[src/rtl/cache_axi_arbiter.sv]
// Shares one AXI4 master port between the icache and dcache.
// Reads are arbitrated onto AR/R, dcache write-backs go to AW/W/B, and dcache reads that hit an in-flight write-back line are held off.
module cache_axi_arbiter #(
    parameter int LINE_OFS = 6
) (
    input  logic        clk,
    input  logic        rst,

    // icache read port
    input  logic        i_r_req,
    input  logic [31:0] i_r_addr,
    input  logic [2:0]  i_r_size,
    input  logic [7:0]  i_r_length,
    output logic        i_r_rdy,
    output logic        i_ret_valid,
    output logic        i_ret_last,
    output logic [31:0] i_r_data,
    input  logic        i_r_data_ready,

    // dcache read port
    input  logic        d_r_req,
    input  logic [31:0] d_r_addr,
    input  logic [2:0]  d_r_size,
    input  logic [7:0]  d_r_length,
    output logic        d_r_rdy,
    output logic        d_ret_valid,
    output logic        d_ret_last,
    output logic [31:0] d_r_data,
    input  logic        d_r_data_ready,

    // dcache write port
    input  logic        d_w_req,
    input  logic [31:0] d_w_addr,
    input  logic [2:0]  d_w_size,
    input  logic [7:0]  d_w_length,
    output logic        d_w_rdy,
    input  logic        d_w_data_req,
    input  logic [31:0] d_w_data,
    input  logic [3:0]  d_w_strb,
    input  logic        d_w_last,
    output logic        d_w_data_ready,
    output logic        d_b_valid,
    input  logic        d_b_ready,

    // AXI4 read address / data
    output logic [31:0] araddr,
    output logic [7:0]  arlen,
    output logic [2:0]  arsize,
    output logic        arvalid,
    input  logic        arready,
    input  logic [31:0] rdata,
    input  logic        rlast,
    input  logic        rvalid,
    output logic        rready,

    // AXI4 write address / data / response
    output logic [31:0] awaddr,
    output logic [7:0]  awlen,
    output logic [2:0]  awsize,
    output logic        awvalid,
    input  logic        awready,
    output logic [31:0] wdata,
    output logic [3:0]  wstrb,
    output logic        wlast,
    output logic        wvalid,
    input  logic        wready,
    input  logic        bvalid,
    output logic        bready
);

    localparam logic [1:0] R_IDLE = 2'd0;
    localparam logic [1:0] R_ADDR = 2'd1;
    localparam logic [1:0] R_DATA = 2'd2;

    localparam logic [1:0] W_IDLE = 2'd0;
    localparam logic [1:0] W_ADDR = 2'd1;
    localparam logic [1:0] W_DATA = 2'd2;
    localparam logic [1:0] W_RESP = 2'd3;

    logic [1:0]  r_state;
    logic        r_owner_d;
    logic        fair;
    logic [31:0] ar_addr_q;
    logic [7:0]  ar_len_q;
    logic [2:0]  ar_size_q;

    logic [1:0]  w_state;
    logic [31:0] aw_addr_q;
    logic [7:0]  aw_len_q;
    logic [2:0]  aw_size_q;
    logic [7:0]  beat_cnt;

    logic        raw_block;
    logic        d_elig;
    logic        grant_i;
    logic        grant_d;
    logic        unused_w_last;

    // wlast comes from the beat counter, so the requester's own last flag is not needed.
    assign unused_w_last = d_w_last;

    // A dcache read must not overtake a write-back to the same line.
    assign raw_block = (w_state != W_IDLE) &&
                       (d_r_addr[31:LINE_OFS] == aw_addr_q[31:LINE_OFS]);
    assign d_elig    = d_r_req && !raw_block;

    // NOTE: every always_comb output gets a default first so no path can infer a latch.
    always_comb begin
        grant_d = 1'b0;
        grant_i = 1'b0;
        if (r_state == R_IDLE) begin
            if (d_elig && (!i_r_req || !fair)) begin
                grant_d = 1'b1;
            end else if (i_r_req) begin
                grant_i = 1'b1;
            end
        end
    end

    // NOTE: state is updated with non-blocking assignments so every flop samples pre-edge values.
    always_ff @(posedge clk) begin
        if (rst) begin
            r_state   <= R_IDLE;
            r_owner_d <= 1'b0;
            fair      <= 1'b0;
            ar_addr_q <= '0;
            ar_len_q  <= '0;
            ar_size_q <= '0;
        end else begin
            if (grant_i) begin
                fair <= 1'b0;
            end else if (grant_d && i_r_req) begin
                fair <= 1'b1;
            end

            case (r_state)
                R_IDLE: begin
                    if (grant_d) begin
                        r_owner_d <= 1'b1;
                        ar_addr_q <= d_r_addr;
                        ar_len_q  <= d_r_length;
                        ar_size_q <= d_r_size;
                        r_state   <= R_ADDR;
                    end else if (grant_i) begin
                        r_owner_d <= 1'b0;
                        ar_addr_q <= i_r_addr;
                        ar_len_q  <= i_r_length;
                        ar_size_q <= i_r_size;
                        r_state   <= R_ADDR;
                    end
                end
                R_ADDR: begin
                    if (arready) begin
                        r_state <= R_DATA;
                    end
                end
                R_DATA: begin
                    if (rvalid && rready && rlast) begin
                        r_state <= R_IDLE;
                    end
                end
                default: r_state <= R_IDLE;
            endcase
        end
    end

    assign arvalid = (r_state == R_ADDR);
    assign araddr  = ar_addr_q;
    assign arlen   = ar_len_q;
    assign arsize  = ar_size_q;

    assign i_r_rdy = arvalid && arready && !r_owner_d;
    assign d_r_rdy = arvalid && arready &&  r_owner_d;

    // R beats pass straight through; only the owner sees them.
    assign i_ret_valid = (r_state == R_DATA) && !r_owner_d && rvalid;
    assign i_ret_last  = (r_state == R_DATA) && !r_owner_d && rlast;
    assign d_ret_valid = (r_state == R_DATA) &&  r_owner_d && rvalid;
    assign d_ret_last  = (r_state == R_DATA) &&  r_owner_d && rlast;
    assign i_r_data    = rdata;
    assign d_r_data    = rdata;
    assign rready      = (r_state == R_DATA) &&
                         (r_owner_d ? d_r_data_ready : i_r_data_ready);

    always_ff @(posedge clk) begin
        if (rst) begin
            w_state   <= W_IDLE;
            aw_addr_q <= '0;
            aw_len_q  <= '0;
            aw_size_q <= '0;
            beat_cnt  <= '0;
        end else begin
            case (w_state)
                W_IDLE: begin
                    if (d_w_req) begin
                        aw_addr_q <= d_w_addr;
                        aw_len_q  <= d_w_length;
                        aw_size_q <= d_w_size;
                        beat_cnt  <= '0;
                        w_state   <= W_ADDR;
                    end
                end
                W_ADDR: begin
                    if (awready) begin
                        w_state <= W_DATA;
                    end
                end
                W_DATA: begin
                    if (wvalid && wready) begin
                        beat_cnt <= beat_cnt + 8'd1;
                        if (wlast) begin
                            w_state <= W_RESP;
                        end
                    end
                end
                W_RESP: begin
                    if (bvalid && d_b_ready) begin
                        w_state <= W_IDLE;
                    end
                end
                default: w_state <= W_IDLE;
            endcase
        end
    end

    assign awvalid = (w_state == W_ADDR);
    assign awaddr  = aw_addr_q;
    assign awlen   = aw_len_q;
    assign awsize  = aw_size_q;
    assign d_w_rdy = awvalid && awready;

    assign wvalid         = (w_state == W_DATA) && d_w_data_req;
    assign wlast          = (w_state == W_DATA) && (beat_cnt == aw_len_q);
    assign wdata          = d_w_data;
    assign wstrb          = d_w_strb;
    assign d_w_data_ready = (w_state == W_DATA) && wready;

    assign d_b_valid = (w_state == W_RESP) && bvalid;
    assign bready    = (w_state == W_RESP) && d_b_ready;

endmodule

[config.mk]
export PLATFORM = ihp-sg13g2
export DESIGN_NAME = cache_axi_arbiter
export DESIGN_NICKNAME = d
export VERILOG_FILES = /design/src/rtl/cache_axi_arbiter.sv
export SDC_FILE = /design/constraint.sdc
export NUM_CORES = 1
export LEC_CHECK = 0
export ABC_AREA = 1
export ABC_CLOCK_PERIOD_IN_PS = 1600
export BUFFER_PORTS_ARGS = -buffer_cell sg13g2_buf_2
export CAP_MARGIN = 20
export CORE_ASPECT_RATIO = 0.5
export CORE_MARGIN = 24
export CORE_UTILIZATION = 25
export DETAILED_ROUTE_END_ITERATION = 12
export SLEW_MARGIN = 20
export SYNTH_ARGS = -nofsm -noshare
export SYNTH_HDL_FRONTEND = slang
export SYNTH_SLANG_ARGS = --single-unit
[constraint.sdc]
create_clock -name clk -period 1.6 [get_ports clk]
set_clock_uncertainty 0.05 [all_clocks]
set_input_delay 0.32 -clock clk [delete_from_list [all_inputs] [get_ports clk]]
set_output_delay 0.32 -clock clk [all_outputs]
set_load 0.05 [all_outputs]
==> out/qor.txt <==
Number of top-level pins: 414
Die width: 353 um
Via count of the first global-routing pass: 6,093
Worst Path Required: 1.23 ns
Library cells used by synthesis: 26
Mapped Area: 0.0117 sq mm
Total buffers and inverters traversed by the critical path: 3
Run status: finished, violations left
Multiplexer share of the synthesized area: 0%
Reported max-cap violation count: 0
Number of diodes added for antenna fixing: 0
Initial Util: 25.9%
Final total negative setup slack: 0 ns
Placement-stage worst setup slack: -0.0532 ns
Total Power Consumption: 9.02 mW
Count of buffers inserted at the top-level ports: 244
Placement-stage cell area: 0.0140 sq mm
Clock root cell: buf_16
Filler-free cell count of the finished design: 1,153
Classification of the worst-slack hold path: register to register
Seq. cell area: 0.00490 sq mm
TritonCTS clock tree: done
Syn-to-layout area delta: 27.7%
Core box area: 0.0450 sq mm
H-Tree Depth: 4
First-pass GRT wire length: 46.6 mm
Compound-Gate Fraction of Synth Area: 8.26%
Maximum number of pins on one net before global-route repair: 17
DRC violations left: 0
Final setup violation count: 0
Pin slew with the least headroom to its limit: 0.293 ns
Placed wire-length estimate after detailed placement: 28.8 mm
Delay of the slowest cell on the worst path: 0.22 ns
Share of cells above drive strength 1: 36.9%
Vias after detailed routing: 5,944
Global router's overall resource usage: 5.95%
Tap cells: 0
Total detailed-routing wirelength: 33.3 mm
Cell breakdown of the critical path: inv_2 -> nor2_2 -> o21ai_1 -> nor3_1 -> nand2_2 -> inv_1 -> buf_2
Number of register bits inferred by synthesis: 100
Quantity of hold-fixing buffers added after cts: 0
Classification of the worst setup path: register to primary output
Area of combinational cells with multiple inputs: 0.00492 sq mm
Height of the die: 201 um
Worst relative slew slack: 88.3%
Die area: 0.0709 sq mm
Average wire per cell in the routed design: 28.9 um
Power per standard cell area: 606 mW/mm^2
Synthesized area per cell: 13.8 sq um
Floorplan row count: 39
Category of the worst setup path launch point: register
Type of destination of the critical path: primary output
Peak Freq: 684 MHz
Fin area: 0.0149 sq mm
Highest fanout seen on the critical path: 6
Clk Latency, worst-skew pair: 0.22 ns
Unrepaired setup endpoints after global routing: no
Xor/xnor cell area share of the yosys netlist: 1.99%
Placed cell count: 1,123
Total leakage power: 1940 nW
Part of the Yosys area used for sequential elements: 42.0%
Number of buffers created by CTS: 17
Largest vdd supply drop: 18.8 mV
Final Wtd Congestion: 0.518
Clock sink total: 100
Final worst-path setup slack: 0.139 ns
Count of nets left with antenna violations after detail routing: 0
Period utilization: 91.3%
Number of hold violations in the final report: 0
Average vias per placed instance: 5.16
Post-Route Utilization: 33.1%
Basic-gate share of the synthesized area counting and, or, nand and nor cells: 31.9%
Pins over their fanout limit: 1
Worst hold slack: 0.237 ns
Max-slew violation count: 0
Clock period minus final worst setup slack: 1.46 ns
Total gr overflow: 0
Count of routing violations after the opening detailed-route iteration: 329
Clock input transition at the sequential cells of the worst setup and hold paths: 0.03 ns
Number of nets in the layout: 1,356
Number of warnings reported in the yosys synthesis log: 1
Dominant combinational cell family by area after synthesis: simple AND/OR/NAND/NOR gates
Cell class contributing the biggest share of worst-path delay: simple AND/OR/NAND/NOR gates
Register-to-register setup slack: 0.15 ns
Count of filler cells inserted in the layout: 3,086
Post-synthesis cell count: 847
Maximum buffer depth of the clock tree: 2
Initial antenna violation count: 0
Signal arrival time at the worst endpoint: 1.09 ns
Slowest stage cell, crit path: dfrbpq_2
Router iterations before antenna repair: 4
Failing checks: max-fanout violations
## area by class of cell
class	instances	area share, %
tie cells	100	4.87
multi-input cells	517	33.0
repair buffers	327	20.4
clock inverters	12	0.439
flip-flops and latches	100	32.9
clock buffers	17	5.18
inverters	80	3.17
## routing by layer
layer   GRT usage, %  wire, um
Metal2          16.7     20500
Metal3          8.07     11700
Metal4         0.135      1090
Metal5             0         2
## cells in the mapped netlist, drive strengths merged
| master | instances | area (sq um) |
|---|---|---|
| nor3 | 11 | 99.8 |
| dfrbpq | 100 | 4900 |
| inv | 80 | 472 |
| xnor2 | 16 | 232 |
| nor4 | 3 | 32.7 |
| nand3 | 54 | 490 |
| nand4 | 44 | 479 |
| buf | 149 | 1370 |
| tiehi | 1 | 7.26 |
| nor2b | 92 | 1120 |
| a21o | 1 | 12.7 |
| o21ai | 50 | 454 |
| nor2 | 107 | 856 |
| a21oi | 52 | 472 |
| a221oi | 1 | 14.5 |
| a22oi | 1 | 10.8 |
| nand2 | 85 | 642 |
## repair_timing
action / 4_1_cts / 5_1_grt
resized for setup: 1 / 3
pin swaps: 1 / 0
endpoints found under the setup margin: 1 / 5
setup buffers: 1 / 0
## worst register-to-register path: stages (launching register included)
cell	delay (ns)
dfrbpq_1	0.20
nor2_2	0.14
nor2_2	0.07
nand2_2	0.04
nor2_2	0.04
nand2_2	0.03
nor2_2	0.03
nand2_2	0.06
buf_4	0.13
buf_1	0.16
nand4_1	0.16
nand2_1	0.10
nor2_1	0.05
nor2b_1	0.06
## flip-flops by register name, summed over array words and instances (netlist names)
register and flops:
araddr 32, awaddr 32, arlen 8, awlen 8, beat_cnt 8, arsize 3
awsize 3, r_state 2, w_state 2, fair 1, r_owner_d 1
## final timing paths
check,start,to,cells after the start
worst max-delay path,w_state[1],wlast,7
worst min-delay path,awaddr[3],awaddr[3],2
worst max register to register,w_state[0],araddr[22],13
worst min register to register,awaddr[3],awaddr[3],2
## placed cells by master, fill, tap and decap left out, drive strengths merged
cell	n
nor4	3
a221oi	1
a21oi	52
nor2b	92
inv	92
dfrbpq	100
a22oi	1
nor3	11
a21o	1
xnor2	16
o21ai	50
buf	344
nor2	107
tiehi	100
nand3	54
nand2	85
nand4	44
## kinds of logic after synthesis
kind of cell           count (synthesis)
AO/OA/AOI/OAI                        105
XOR/XNOR                              16
buffers and inverters                229
flip-flops                           100
other                                  1
AND/OR/NAND/NOR                      396
## where the power goes
| part | total, mW | internal (mW) | switching, mW |
|---|---|---|---|
| combinational | 2.55 | 0.866 | 1.69 |
| sequential | 4.12 | 3.93 | 0.188 |
| clock | 2.35 | 1.56 | 0.795 |
| total | 9.02 | 6.35 | 2.67 |
No activity file was read; power rests on OpenSTA's default activity.
